`src/rtl/uart_rx_b.sv`:
```
// 8N1 UART receiver: 2-flop input synchronizer, start-edge detect, mid-bit sampling,
// registered Rx_done / frame_err pulses and a break-tolerant WAIT_IDLE state.
module uart_rx_b #(
  parameter int unsigned KBAUD    = 14'd10416,
  parameter int unsigned CNT_BITS = $clog2(KBAUD)
) (
  input  logic                clk,
  input  logic                rst,
  input  logic                IN,
  output logic [7:0]          data,
  output logic                Rx_done,
  output logic                Rx_busy,
  output logic                frame_err,
  output logic [CNT_BITS-1:0] baud_clk_wi
);

  localparam logic [CNT_BITS-1:0] KMAX  = CNT_BITS'(KBAUD);
  localparam logic [CNT_BITS-1:0] KHALF = CNT_BITS'(KBAUD / 2);

  typedef enum logic [2:0] {
    StIdle     = 3'd0,
    StStart    = 3'd1,
    StData     = 3'd2,
    StStop     = 3'd3,
    StWaitIdle = 3'd4
  } state_e;

  state_e              state;
  logic [CNT_BITS-1:0] cnt;
  logic [7:0]          shreg;
  logic [2:0]          bit_idx;
  logic                rx_meta;
  logic                rx_s;
  logic                rx_prev;
  logic [1:0]          sync_vld;
  logic                fall;

  // rx_prev only follows rx_s once the synchronizer holds real line samples, so the
  // reset value of the chain cannot fake a start edge on a line that is already low.
  always_ff @(posedge clk or negedge rst) begin
    if (!rst) begin
      rx_meta  <= 1'b1;
      rx_s     <= 1'b1;
      rx_prev  <= 1'b0;
      sync_vld <= 2'b00;
    end else begin
      rx_meta  <= IN;
      rx_s     <= rx_meta;
      sync_vld <= {sync_vld[0], 1'b1};
      rx_prev  <= sync_vld[1] ? rx_s : 1'b0;
    end
  end

  assign fall        = rx_prev & ~rx_s;
  assign baud_clk_wi = cnt;

  always_ff @(posedge clk or negedge rst) begin
    if (!rst) begin
      state     <= StIdle;
      cnt       <= '0;
      shreg     <= 8'h00;
      bit_idx   <= 3'd0;
      data      <= 8'h00;
      Rx_done   <= 1'b0;
      frame_err <= 1'b0;
      Rx_busy   <= 1'b0;
    end else begin
      Rx_done   <= 1'b0;
      frame_err <= 1'b0;
      case (state)
        StIdle: begin
          cnt <= '0;
          if (fall) begin
            state   <= StStart;
            Rx_busy <= 1'b1;
          end
        end
        StStart: begin
          if (cnt == KHALF) begin
            cnt <= '0;
            if (!rx_s) begin
              state   <= StData;
              bit_idx <= 3'd0;
            end else begin
              state   <= StIdle;
              Rx_busy <= 1'b0;
            end
          end else begin
            cnt <= cnt + CNT_BITS'(1);
          end
        end
        StData: begin
          if (cnt == KMAX) begin
            cnt     <= '0;
            shreg   <= {rx_s, shreg[7:1]};
            bit_idx <= bit_idx + 3'd1;
            if (bit_idx == 3'd7) state <= StStop;
          end else begin
            cnt <= cnt + CNT_BITS'(1);
          end
        end
        StStop: begin
          if (cnt == KMAX) begin
            cnt <= '0;
            if (rx_s) begin
              data    <= shreg;
              Rx_done <= 1'b1;
              state   <= StIdle;
              Rx_busy <= 1'b0;
            end else begin
              frame_err <= 1'b1;
              state     <= StWaitIdle;
            end
          end else begin
            cnt <= cnt + CNT_BITS'(1);
          end
        end
        StWaitIdle: begin
          cnt <= '0;
          if (rx_s) begin
            state   <= StIdle;
            Rx_busy <= 1'b0;
          end
        end
        default: begin
          state   <= StIdle;
          cnt     <= '0;
          Rx_busy <= 1'b0;
        end
      endcase
    end
  end

endmodule

```
`config.mk`:
```
export PLATFORM = asap7
export DESIGN_NAME = uart_rx_b
export DESIGN_NICKNAME = d
export VERILOG_FILES = /design/src/rtl/uart_rx_b.sv
export SDC_FILE = /design/constraint.sdc
export NUM_CORES = 1
export LEC_CHECK = 0
export ABC_AREA = 1
export BUFFER_PORTS_ARGS = -buffer_cell BUFx3_ASAP7_75t_R
export CAP_MARGIN = 20
export CORE_MARGIN = 1
export CORE_UTILIZATION = 59
export CORNER = BC
export DETAILED_ROUTE_END_ITERATION = 16
export PLACE_DENSITY = 0.81
export SLEW_MARGIN = 30
export SYNTH_ARGS = -nofsm -noshare
export SYNTH_HDL_FRONTEND = slang
export SYNTH_SLANG_ARGS = --single-unit
```
`constraint.sdc`:
```
# times in ps, capacitances in fF
create_clock -name clk -period 242 [get_ports clk]
set_input_delay 0 -clock clk [delete_from_list [all_inputs] [get_ports clk]]
set_output_delay 0 -clock clk [all_outputs]
set_load 1 [all_outputs]
```
==> results.rst, run 1 <==
.. list-table::
   :header-rows: 1

   * - Metric
     - Value
   * - Status
     - complete, no violations
   * - Relative slew slack
     - 0.553
   * - CTS Root Buffer Type
     - BUFx2
   * - PwrDens
     - 20200 nW/µm²
   * - Type of element launching the critical path
     - register
   * - Hold crit path type
     - in2async
   * - FF-to-FF path depth
     - 8
   * - Share of final-layout standard cells stronger than drive strength 1
     - 0.204
   * - Clock latency at the later pin of the worst-skew pair
     - around 41 ps
   * - Number of buffers inserted for hold repair after clock tree synthesis
     - 6
   * - Most used routing layer in global routing
     - M2
   * - Final count of pins violating max slew
     - 0
   * - Vertical die dimension
     - 10.1 µm
   * - Post-synthesis cell type count
     - 27
   * - Maximum number of pins on one net before global-route repair
     - 45
   * - Flip-flop and latch count after synthesis
     - 44
   * - Top post-synthesis cells by area
     - DFFASRHQNx1 (43%), NAND2x1 (9.5%), NOR2x1 (7.9%)
   * - Pre-antenna DRT Iters
     - 3
   * - Total Die Area
     - 102 µm²
   * - Share of async-settable or async-resettable flops after synthesis
     - 1.00
   * - Antenna Nets Post-Route
     - 0
   * - Port Buffer Count
     - 27
   * - Maximum operating frequency
     - roughly 4.5 GHz
   * - Violation count after the first detailed-routing iteration
     - 68
   * - Site row count
     - 29
   * - Source of the critical timing path
     - baud_clk_wi[11]$_DFF_PN0_
   * - Fraction of post-synthesis cell area in the top cell type by area
     - 0.429
   * - Final worst-path cycle share
     - 0.919
   * - Wirelength per Cell
     - ~1.5 µm
   * - Post-CTS Setup Bufs
     - 0
   * - Clock slew at reported path FFs
     - a little over 30 ps
   * - Sequential share of the synthesized area
     - 0.429
   * - Layout Cells excl Fill
     - 420
   * - Inserted Diodes
     - 0
   * - Starting utilization of the core area
     - 0.617
   * - Count of filler cells inserted in the layout
     - 357
   * - Total standard cell area after synthesis
     - approximately 39 µm²
   * - Final layout net count
     - approximately 360
   * - Crit Reg-Reg Startpoint
     - baud_clk_wi[11]$_DFF_PN0_
   * - Sinks on Clock Net
     - 44
   * - Maximum ir drop on the vdd rail
     - approximately 5.7 mV
   * - Path type of the worst setup path
     - reg2reg
   * - Placed standard-cell area
     - between 40 and 50 µm²
   * - Max Clock Skew
     - 4.09 ps
   * - GPL Wtd Cong
     - 0.551
   * - Post-placement cell count
     - just over 400
   * - Number of warnings issued by yosys
     - 1
   * - Required time of the worst setup path
     - roughly 270 ps
   * - Setup violators final
     - 0
   * - Biggest fanout along the worst timing path
     - 17
   * - M3 usage in global routing
     - 0.161
   * - Global-route wire length before repair
     - 1.06 mm
   * - Estimated wirelength of the detail-placed design
     - 490 µm
   * - Capturing point of the worst reg2reg path
     - data[1]$_DFFE_PN0P_
   * - Vias
     - 2528
   * - Worst-margin pin slew
     - 143 ps
   * - Average via count per standard cell
     - about 6
   * - Maximum level of the CTS H-tree
     - 2
   * - Global routing M4 resource utilization
     - 0.0243
   * - Post-Synthesis Cells
     - about 280
   * - Area growth from synthesis to layout
     - 16.2%
   * - Global-route usage over all layers
     - 0.0804
   * - R2R Setup Slk
     - 20 ps
   * - Max-capacitance violation count
     - 0
   * - DRC errors left
     - 0
   * - Mean post-synth cell area
     - between 0.1 and 0.15 µm²
   * - Post-layout minimum cycle time
     - ~220 ps
   * - Boundary Pins
     - 28
   * - Non-Filler Cell Area, Final
     - 45.1 µm²
   * - Hold violation count in the final report
     - 0
   * - CTS tree
     - built
   * - Flip-flop cell with the highest count after synthesis
     - DFFASRHQNx1
   * - TritonCTS Buffers
     - 5
   * - Quantity of gates resized following cts
     - 0
   * - RSZ-0062 raised after global routing
     - no
   * - Number of global-route vias before repair
     - 2369
   * - Sum of overflow across all layers after global routing
     - 0
   * - Standby leakage power
     - 21.1 nW
   * - Setup tns final
     - 0 ps
   * - Cell taking the most area after synthesis
     - DFFASRHQNx1
   * - Area of the core
     - 63.0 µm²
   * - CP Data Arrival Time
     - roughly 250 ps
   * - Final wirelength
     - around 620 µm
   * - Die width
     - 10.1 µm
   * - CTS max path bufs
     - 2
   * - Kind of end point of the critical path
     - register
   * - Global-route track usage on M2
     - 0.188
==> power breakdown <==
group | switching [W] | internal, W
Clock | 0.0000931 | 0.0000530
Sequential | 0.0000484 | 0.000232
Combinational | 0.000319 | 0.000167
Total | 0.000460 | 0.000452
==> cells by family (layout without fill, tap and decap cells) <==
group,Yosys count,count (layout),synth area share
AOI/OAI and AO/OA,46,46,0.131
xor gates and xnor gates,1,1,0.00413
buffers and inverters,63,97,0.0931
DFF,44,44,0.429
other,1,45,0.00113
and+or+nand+nor,129,129,0.342
==> cells in the final DEF, fill, tap and decap left out, drive strengths merged <==
| cell type | n |
|---|---|
| AND4 | 1 |
| DFFASRHQN | 44 |
| NOR2 | 39 |
| NAND3 | 8 |
| INV | 55 |
| OAI21 | 23 |
| OR4 | 1 |
| OA21 | 2 |
| AND3 | 16 |
| NOR3 | 8 |
| AO21 | 9 |
| TIEHI | 45 |
| AOI21 | 12 |
| BUF | 42 |
| AND2 | 9 |
| XOR2 | 1 |
| NAND2 | 47 |
==> state kept, by name, indices dropped and copies added (netlist names) <==
signal       flops
rx_prev          1
state            3
shreg            8
data             8
Rx_done          1
rx_s             1
sync_vld         2
frame_err        1
Rx_busy          1
rx_meta          1
baud_clk_wi     14
bit_idx          3
==> routing by layer <==
metal / vias to the layer above / wire length (µm)
M1: 976 / -
M2: 1401 / 245
M3: 133 / 304
M4: 18 / 57
M5: 0 / 14
M6: 0 / 0
M7: - / 0
==> synth_stat cells (2+ instances only) <==
master       number
NAND3x1           6
INVx3             2
AO21x1            9
INVx2             3
AND2x2            9
BUFx3             3
DFFASRHQNx1      44
NAND2x2           5
AND3x1           16
OA21x2            2
NAND3x2           2
OAI21x1          23
NAND2x1          42
BUFx2             4
NOR3x1            8
INVx5             2
NOR2x2            4
AOI21x1          12
INVx1            46
NOR2x1           35
==> layout make-up <==
class                      count  area [µm²]  share of cell area
timing repair buffer          36        3.05              0.0675
multi-input combinational    176        18.5               0.410
tie                           45        1.97              0.0436
inverter                      53        2.54              0.0562
clock buffer                   6       0.539              0.0120
sequential                    44        16.7               0.370
tap                           58        1.69              0.0375
clock inverter                 2       0.175             0.00388
==> worst max path at each step <==
stage / to / slack (ps)
after global routing: data[0]$_DFFE_PN0P_ / 10
after global placement: data[1]$_DFFE_PN0P_ / 30
after detailed placement: data[0]$_DFFE_PN0P_ / 27
final: data[1]$_DFFE_PN0P_ / 20
after floorplan: data[3]$_DFFE_PN0P_ / 41
after CTS: data[0]$_DFFE_PN0P_ / 20
==> per-stage QoR <==
step / util / hold slack [ps] / total power [W] / setup WS (ps)
2_1_floorplan: - / -25.8 / 0.000710 / 41.3
3_3_place_gp: 0.697 / 0.189 / 0.000764 / 30.3
3_5_place_dp: 0.697 / 0.230 / 0.000770 / 26.7
4_1_cts: 0.715 / 0.569 / 0.000915 / 20.4
5_1_grt: 0.717 / 5.54 / 0.000949 / 10.3
6_report: 0.717 / 3.21 / 0.000912 / 19.7
==> critical path, stage by stage, from the launching register on <==
cell and delay [ps]:
DFFASRHQNx1 66, INVx5 11, NAND2x2 15, NOR2x2 12, NAND2x2 12, NOR2x2 20, NAND3x2 44, NAND2x1 15
OAI21x1 8
(Power assumes the default switching activity.)
==> run 2: changes to the inputs <==
- BUFFER_PORTS_ARGS: -buffer_cell BUFx3_ASAP7_75t_R -> -buffer_cell BUFx2_ASAP7_75t_R
- CORE_UTILIZATION: 59 -> 42
- PLACE_DENSITY: 0.81 -> not set
==> run 2 against run 1 <==
  * Die area increased by 32%
  * Non-clock buffer count increased by 4
  * Clock-buffer cell count decreased by 1
  * Combinational power decreased by 1%
  * Worst hold slack improved by 2.3 ps
  * Sequential cell count unchanged
==> results.rst, run 2 (synthesized netlist as in run 1, its figures left out) <==
.. list-table::
   :header-rows: 1

   * - Metric
     - Value
   * - Worst path buffer plus inverter count
     - 1 (unchanged)
   * - Status
     - complete, no violations (unchanged)
   * - RSZ-0062 raised after global routing
     - no (unchanged)
   * - Wirelength per Cell
     - 1.45 µm (was 1.48 µm)
   * - Global-route usage over all layers
     - 0.0624 (was 0.0804)
   * - Total Die Area
     - 135 µm² (was 102 µm²)
   * - Site row count
     - 35 (was 29)
   * - Vertical die dimension
     - 11.6 µm (was 10.1 µm)
   * - Highest-delay cell along the critical path
     - DFFASRHQNx1 (unchanged)
   * - Maximum number of pins on one net before global-route repair
     - 23 (was 45)
   * - Final worst-path cycle share
     - 0.919 (about the same)
   * - Die width
     - 11.6 µm (was 10.1 µm)
   * - Biggest fanout along the worst timing path
     - 17 (unchanged)
   * - Worst setup slack before clock tree synthesis
     - 26.1 ps (was 26.7 ps)
   * - Port Buffer Count
     - 27 (unchanged)
   * - CP Data Arrival Time
     - 251 ps (was 250 ps)
   * - Standby leakage power
     - 20.3 nW (was 21.1 nW)
   * - Max-capacitance violation count
     - 0 (unchanged)
   * - Post-layout minimum cycle time
     - 223 ps (was 222 ps)
   * - Share of final-layout standard cells stronger than drive strength 1
     - 0.213 (was 0.204)
   * - Number of global-route vias before repair
     - 2323 (was 2369)
   * - Number of flip-flops in the largest register
     - 14 (unchanged)
   * - Max incr delay on CP
     - 67 ps (was 66 ps)
   * - Sum of overflow across all layers after global routing
     - 0 (unchanged)
   * - Final wirelength
     - 632 µm (was 621 µm)
   * - Worst-margin pin slew
     - 83.6 ps (was 143 ps)
   * - Estimated wirelength of the detail-placed design
     - 500 µm (was 490 µm)
   * - Most common cell after layout, fill and taps aside
     - INVx1 (unchanged)
   * - Antenna Nets Post-Route
     - 0 (unchanged)
   * - GPL Wtd Cong
     - 0.552 (was 0.551)
   * - CTS Root Buffer Type
     - BUFx2 (unchanged)
   * - Path type of the worst setup path
     - reg2reg (unchanged)
   * - TritonCTS Buffers
     - 5 (unchanged)
   * - Area of the core
     - 90.3 µm² (was 63.0 µm²)
   * - Area growth from synthesis to layout
     - 16.7% (was 16.2%)
   * - Pre-antenna DRT Iters
     - 2 (was 3)
   * - Average via count per standard cell
     - 5.62 (was 6.02)
   * - Starting utilization of the core area
     - 0.430 (was 0.617)
   * - Type of element launching the critical path
     - register (unchanged)
   * - Inserted Diodes
     - 0 (unchanged)
   * - Cells traversed along the worst timing path
     - INVx5, NAND2x2, NOR2x2, NAND2x2, NOR2x2, NAND3x2, NAND2x1, OAI21x1 (unchanged)
   * - Relative slew slack
     - 0.739 (was 0.553)
   * - Clock slew at reported path FFs
     - 32 ps (was 31 ps)
   * - Kind of end point of the critical path
     - register (unchanged)
   * - CTS max path bufs
     - 2 (unchanged)
   * - Maximum ir drop on the vdd rail
     - 5.35 mV (was 5.70 mV)
   * - Maximum level of the CTS H-tree
     - 2 (unchanged)
   * - Setup violators final
     - 0 (unchanged)
   * - Final layout net count
     - 368 (was 364)
   * - Final Total Pwr
     - 0.000895 W (was 0.000912 W)
   * - CTS tree
     - built (unchanged)
   * - Min setup slack post-route
     - 19.5 ps (was 19.7 ps)
   * - Hold crit path type
     - in2async (unchanged)
   * - Most used cells in the layout excluding fill and tap cells
     - INVx1 (46), TIEHIx1 (45), DFFASRHQNx1 (44), NAND2x1 (42), BUFx2 (41) (was INVx1 (46), TIEHIx1 (45), DFFASRHQNx1 (44), NAND2x1 (42), NOR2x1 (35))
   * - Maximum operating frequency
     - 4.49 GHz (was 4.50 GHz)
   * - Kind of cell with the highest combined delay on the critical path
     - simple AND/OR/NAND/NOR gates (unchanged)
   * - Vias
     - 2449 (was 2528)
   * - Setup tns final
     - 0 ps (unchanged)
   * - Post-CTS Setup Bufs
     - 0 (unchanged)
   * - Boundary Pins
     - 28 (unchanged)
   * - Crit Reg-Reg Startpoint
     - baud_clk_wi[11]$_DFF_PN0_ (unchanged)
   * - Violation count after the first detailed-routing iteration
     - 33 (was 68)
   * - Global-route wire length before repair
     - 1.09 mm (was 1.06 mm)
   * - Hold violation count in the final report
     - 0 (unchanged)
   * - Max Clock Skew
     - 4.47 ps (was 4.09 ps)
   * - Final cell utilization of the core
     - 0.502 (was 0.717)
   * - Clock latency at the later pin of the worst-skew pair
     - 42 ps (was 41 ps)
   * - PwrDens
     - 19700 nW/µm² (was 20200 nW/µm²)
   * - DRC errors left
     - 0 (unchanged)
   * - Final count of pins violating max slew
     - 0 (unchanged)
   * - Sinks on Clock Net
     - 44 (unchanged)
   * - Source of the critical timing path
     - baud_clk_wi[11]$_DFF_PN0_ (unchanged)
   * - Required time of the worst setup path
     - 270 ps (was 269 ps)
[run 2: changes by cell type in the layout (fill, tap and decap cells not counted)]
cell,change
INVx4,+1
BUFx3,-25
BUFx8,-1
BUFx2,+29
[run 2: routing by layer]
metal / track usage / up-vias / wire [µm]
M6: 0 / 0 / 0
M3: 0.118 / 74 / 300
M4: 0.0186 / 24 / 41
M7: 0 / - / 0
M2: 0.152 / 1367 / 271
M5: 0.0193 / 0 / 20
M1: - / 984 / -
[run 2: stage by stage]
stage,hold slack (ps),cells,cell area (µm²)
6_report,5.55,436,45.3
5_1_grt,5.83,436,45.3
4_1_cts,5.46,436,45.3
3_5_place_dp,1.34,419,44.0
3_3_place_gp,1.13,419,44.0
2_1_floorplan,-25.8,328,40.8
[run 2: layout make-up]
class	instances	area, µm²
Clock buffer	5	0.365
Sequential cell	44	16.7
Multi-Input combinational cell	176	18.5
Tie cell	45	1.97
Inverter	53	2.54
Fill cell	498	45.0
Tap cell	70	2.04
Timing Repair Buffer	40	2.97
Clock inverter	3	0.262
[run 2: final timing paths]
| check | endpoint | slack (ps) | cells after the start |
|---|---|---|---|
| worst max-delay path | data[0]$_DFFE_PN0P_ | 19 | 8 |
| worst min-delay path | baud_clk_wi[4]$_DFF_PN0_ | 6 | 5 |
| worst max register to register | data[0]$_DFFE_PN0P_ | 19 | 8 |
| worst min register to register | sync_vld[1]$_DFF_PN0_ | 32 | 1 |
| max in group asynchronous | rx_s$_DFF_PN1_ | 188 | 5 |
| min in group clk | rx_meta$_DFF_PN1_ | 13 | 6 |
[run 2: timing repair]
action	in CTS	in global routing
hold buffers	9	0
gates resized for setup	0	0
hold endpoints to repair	23	0
[run 2: worst register-to-register path, delay by kind of cell, from the launching register on]
kind | cells | stage delay, ps
flip-flops | 1 | 67
AO/OA/AOI/OAI | 1 | 8
buffers and inverters | 1 | 11
AND/OR/NAND/NOR | 6 | 123
[run 2: report_power, final]
part | leakage [nW] | total [W] | switching [W] | internal (W)
Sequential | 4.61 | 0.000280 | 0.0000473 | 0.000232
Combinational | 15.3 | 0.000480 | 0.000317 | 0.000163
Clock | 0.413 | 0.000135 | 0.0000980 | 0.0000374
Total | 20.3 | 0.000895 | 0.000462 | 0.000433
==> run 3: changes to the inputs <==
- ABC_AREA: 1 -> not set
==> run 3 against run 2 <==
  * First-iteration DRC count up 120%
  * Clock-buffer cell count is 2 higher
  * Via count down 12%
  * Combinational power decreased by 49%
  * Maximum frequency increased by 1.8%
  * Worst setup slack improved by 4.0 ps
  * Clock skew is 0.35 ps lower
  * Final cell count fell by 16%
  * Cell area decreased by 14%
  * Non-clock buffer count unchanged
  * Routed wire length is 15% lower
==> results.rst, run 3 <==
.. list-table::
   :header-rows: 1

   * - Metric
     - Value
   * - TritonCTS Buffers
     - 5 (unchanged)
   * - Share of synthesized cell area in and, or, nand and nor gates
     - 0.269 (was 0.342)
   * - CTS tree
     - built (unchanged)
   * - Maximum ir drop on the vdd rail
     - 3.50 mV (was 5.35 mV)
   * - Routed wire length on M3
     - 263 µm (was 300 µm)
   * - Setup violators final
     - 0 (unchanged)
   * - Status
     - complete, no violations (unchanged)
   * - Max-capacitance violation count
     - 0 (unchanged)
   * - Max Clock Skew
     - 4.12 ps (was 4.47 ps)
   * - Violation count after the first detailed-routing iteration
     - 71 (was 33)
   * - Maximum number of pins on one net before global-route repair
     - 30 (was 23)
   * - Share of the synthesized netlist area taken by xor and xnor gates
     - 0.0144 (was 0.00413)
   * - CTS max path bufs
     - 2 (unchanged)
   * - Post-placement cell count
     - 351 (was 419)
   * - Wirelength per Cell
     - 1.46 µm (was 1.45 µm)
   * - Final count of pins violating max slew
     - 0 (unchanged)
   * - Quantity of gates resized following cts
     - 0 (unchanged)
   * - Clock latency at the later pin of the worst-skew pair
     - 40 ps (was 42 ps)
   * - Total standard cell area after synthesis
     - 33.3 µm² (was 38.8 µm²)
   * - Sinks on Clock Net
     - 44 (unchanged)
   * - Boundary Pins
     - 28 (unchanged)
   * - Most used cells in the layout excluding fill and tap cells
     - TIEHIx1 (45), DFFASRHQNx1 (44), BUFx2 (42), INVx1 (35), NAND2x1 (22) (was INVx1 (46), TIEHIx1 (45), DFFASRHQNx1 (44), NAND2x1 (42), BUFx2 (41))
   * - Highest-delay cell along the critical path
     - DFFASRHQNx1 (unchanged)
   * - M2 Wirelength
     - 218 µm (was 271 µm)
   * - Path type of the worst setup path
     - reg2reg (unchanged)
   * - M4 Routed Length
     - 40 µm (was 41 µm)
   * - Total Die Area
     - 119 µm² (was 135 µm²)
   * - Cells traversed along the worst timing path
     - OR5x1, OR3x2, OR3x1, XNOR2x2, AND2x4 (was INVx5, NAND2x2, NOR2x2, NAND2x2, NOR2x2, NAND3x2, NAND2x1, OAI21x1)
   * - Biggest fanout along the worst timing path
     - 8 (was 17)
   * - Placed standard-cell area
     - 38.0 µm² (was 44.0 µm²)
   * - PwrDens
     - 15700 nW/µm² (was 19700 nW/µm²)
   * - RSZ-0062 raised after global routing
     - no (unchanged)
   * - GPL Wtd Cong
     - 0.523 (was 0.552)
   * - Type of element launching the critical path
     - register (unchanged)
   * - Antenna Nets Post-Route
     - 0 (unchanged)
   * - Port Buffer Count
     - 27 (unchanged)
   * - CP Data Arrival Time
     - 246 ps (was 251 ps)
   * - Vias
     - 2162 (was 2449)
   * - Adder and majority gate portion of the synthesized area
     - 0 (unchanged)
   * - Compound-gate portion of the synthesized area
     - 0.122 (was 0.131)
   * - Kind of end point of the critical path
     - register (unchanged)
   * - Number of warnings issued by yosys
     - 1 (unchanged)
   * - Pre-antenna DRT Iters
     - 3 (was 2)
   * - Count of filler cells inserted in the layout
     - 443 (was 498)
   * - Worst-margin pin slew
     - 67.5 ps (was 83.6 ps)
   * - Layout Cells excl Fill
     - 367 (was 436)
   * - DRC errors left
     - 0 (unchanged)
   * - Final worst-path cycle share
     - 0.903 (was 0.919)
   * - Max layer used
     - M5 (unchanged)
   * - Die width
     - 10.9 µm (was 11.6 µm)
   * - Final layout net count
     - 305 (was 368)
   * - Max incr delay on CP
     - 67 ps (about the same)
   * - Sequential share of the synthesized area
     - 0.501 (was 0.429)
   * - Inserted Diodes
     - 0 (unchanged)
   * - Average via count per standard cell
     - 5.89 (was 5.62)
   * - Maximum operating frequency
     - 4.58 GHz (was 4.49 GHz)
   * - CTS Root Buffer Type
     - BUFx2 (unchanged)
   * - Cell taking the most area after synthesis
     - DFFASRHQNx1 (unchanged)
   * - Global-route wire length before repair
     - 925 µm (was 1.09 mm)
   * - Most common cell in the netlist
     - DFFASRHQNx1 (was INVx1)
   * - Area of the core
     - 76.5 µm² (was 90.3 µm²)
   * - Share of final-layout standard cells stronger than drive strength 1
     - 0.307 (was 0.213)
   * - Maximum level of the CTS H-tree
     - 2 (unchanged)
   * - Main combinational cell family by area after synthesis
     - simple AND/OR/NAND/NOR gates (unchanged)
   * - Number of global-route vias before repair
     - 2037 (was 2323)
   * - Top post-synthesis cells by area
     - DFFASRHQNx1 (50%), NAND2x1 (5.8%), INVx1 (4.6%) (was DFFASRHQNx1 (43%), NAND2x1 (9.5%), NOR2x1 (7.9%))
   * - Mean post-synth cell area
     - 0.149 µm² (was 0.137 µm²)
   * - List of most frequent post-synthesis cells
     - DFFASRHQNx1 (44), INVx1 (35), NAND2x1 (22), AND2x2 (15), AND3x1 (14) (was INVx1 (46), DFFASRHQNx1 (44), NAND2x1 (42), NOR2x1 (35), OAI21x1 (23))
   * - Final wirelength
     - 535 µm (was 632 µm)
   * - Non-Filler Cell Area, Final
     - 39.1 µm² (was 45.3 µm²)
   * - Fraction of post-synthesis cell area in the top cell type by area
     - 0.501 (was 0.429)
   * - Hold crit path type
     - in2reg (was in2async)
   * - Worst Hold Margin
     - 3.55 ps (was 5.55 ps)
   * - Hold violation count in the final report
     - 0 (unchanged)
   * - Clock slew at reported path FFs
     - 30 ps (was 32 ps)
   * - Starting utilization of the core area
     - 0.435 (was 0.430)
   * - Most common cell after layout, fill and taps aside
     - TIEHIx1 (was INVx1)
   * - Vertical die dimension
     - 10.9 µm (was 11.6 µm)
   * - Area growth from synthesis to layout
     - 17.6% (was 16.7%)
   * - Global-route usage over all layers
     - 0.0579 (was 0.0624)
   * - Flip-flop cell with the highest count after synthesis
     - DFFASRHQNx1 (unchanged)
   * - Number of flip-flops in the largest register
     - 14 (unchanged)
   * - Flip-flop and latch count after synthesis
     - 44 (unchanged)
   * - Share of async-settable or async-resettable flops after synthesis
     - 1.00 (unchanged)
   * - Setup tns final
     - 0 ps (unchanged)
   * - Site row count
     - 32 (was 35)
   * - Estimated wirelength of the detail-placed design
     - 404 µm (was 500 µm)
   * - Relative slew slack
     - 0.789 (was 0.739)
   * - Sum of overflow across all layers after global routing
     - 0 (unchanged)
   * - Post-Synthesis Cells
     - 224 (was 284)
   * - Required time of the worst setup path
     - 270 ps (about the same)
   * - Standby leakage power
     - 18.7 nW (was 20.3 nW)
   * - Post-synthesis cell type count
     - 37 (was 27)
   * - Post-layout minimum cycle time
     - 218 ps (was 223 ps)
-- run 3: changes by cell type after synthesis, moves of 6 or more --
cell,delta
NAND2x1,-20
INVx1,-11
AND2x2,+6
NOR2x1,-32
OR3x1,+8
OAI21x1,-21
OA21x2,+8
BUFx6f,+6
NOR3x1,-6
-- run 3: worst max-delay path, delay by kind of cell, from the launching register on --
family,cells,cell delay [ps]
xor+xnor,1,22
flops,1,67
simple gates,4,115
-- run 3: final timing paths --
check	from	to	slack (ps)	depth (start not counted)
worst min register to register	sync_vld[0]$_DFF_PN0_	sync_vld[1]$_DFF_PN0_	31	1
min in group asynchronous	rst	baud_clk_wi[6]$_DFF_PN0_	5	5
worst max register to register	baud_clk_wi[1]$_DFF_PN0_	baud_clk_wi[13]$_DFF_PN0_	24	5
max in group asynchronous	rst	rx_meta$_DFF_PN1_	201	5
worst min-delay path	IN	rx_meta$_DFF_PN1_	4	5
worst max-delay path	baud_clk_wi[1]$_DFF_PN0_	baud_clk_wi[13]$_DFF_PN0_	24	5
-- run 3: power breakdown --
part	internal, W	leakage [nW]	total, W	switching [W]
Clock	0.0000422	0.386	0.000131	0.0000888
Sequential	0.000200	4.54	0.000238	0.0000375
Combinational	0.000117	13.7	0.000247	0.000130
Total	0.000360	18.7	0.000616	0.000256
-- run 3: kinds of logic (layout without fill, tap and decap cells) --
logic type | count (synthesis) | in the layout
AOI/OAI and AO/OA | 37 | 37
DFF | 44 | 44
and+or+nand+nor | 91 | 91
buffers and inverters | 48 | 83
xor gates and xnor gates | 3 | 3
other | 1 | 45
-- run 3: what timing repair did --
action | 4_1_cts | 5_1_grt
endpoints found under the hold margin | 16 | 0
setup buffers | 0 | 0
hold buffers | 8 | 0
-- run 3: routing by layer --
metal / up-vias / global-route usage
M1: 851 / -
M2: 1196 / 0.131
M3: 100 / 0.115
M4: 15 / 0.0211
M5: 0 / 0.0156
M6: 0 / 0
M7: - / 0
-- run 3: metrics by stage --
step                      worst slack [ps]  total power (W)  utilization
final                                 23.5         0.000616        0.512
after global routing                  20.2         0.000642        0.512
after CTS                             24.7         0.000621        0.512
after detailed placement              28.2         0.000488        0.496
after global placement                29.1         0.000489        0.496
after floorplan                       39.0         0.000477            -
-- run 3: cell type report --
type,instances,area (µm²),share of cell area
Clock buffer,7,0.510,0.0130
Clock inverter,1,0.102,0.00261
Inverter,35,1.53,0.0391
Multi-Input combinational cell,131,13.5,0.345
Sequential cell,44,16.7,0.426
Tap cell,64,1.87,0.0477
Tie cell,45,1.97,0.0503
Timing Repair Buffer,40,2.99,0.0764
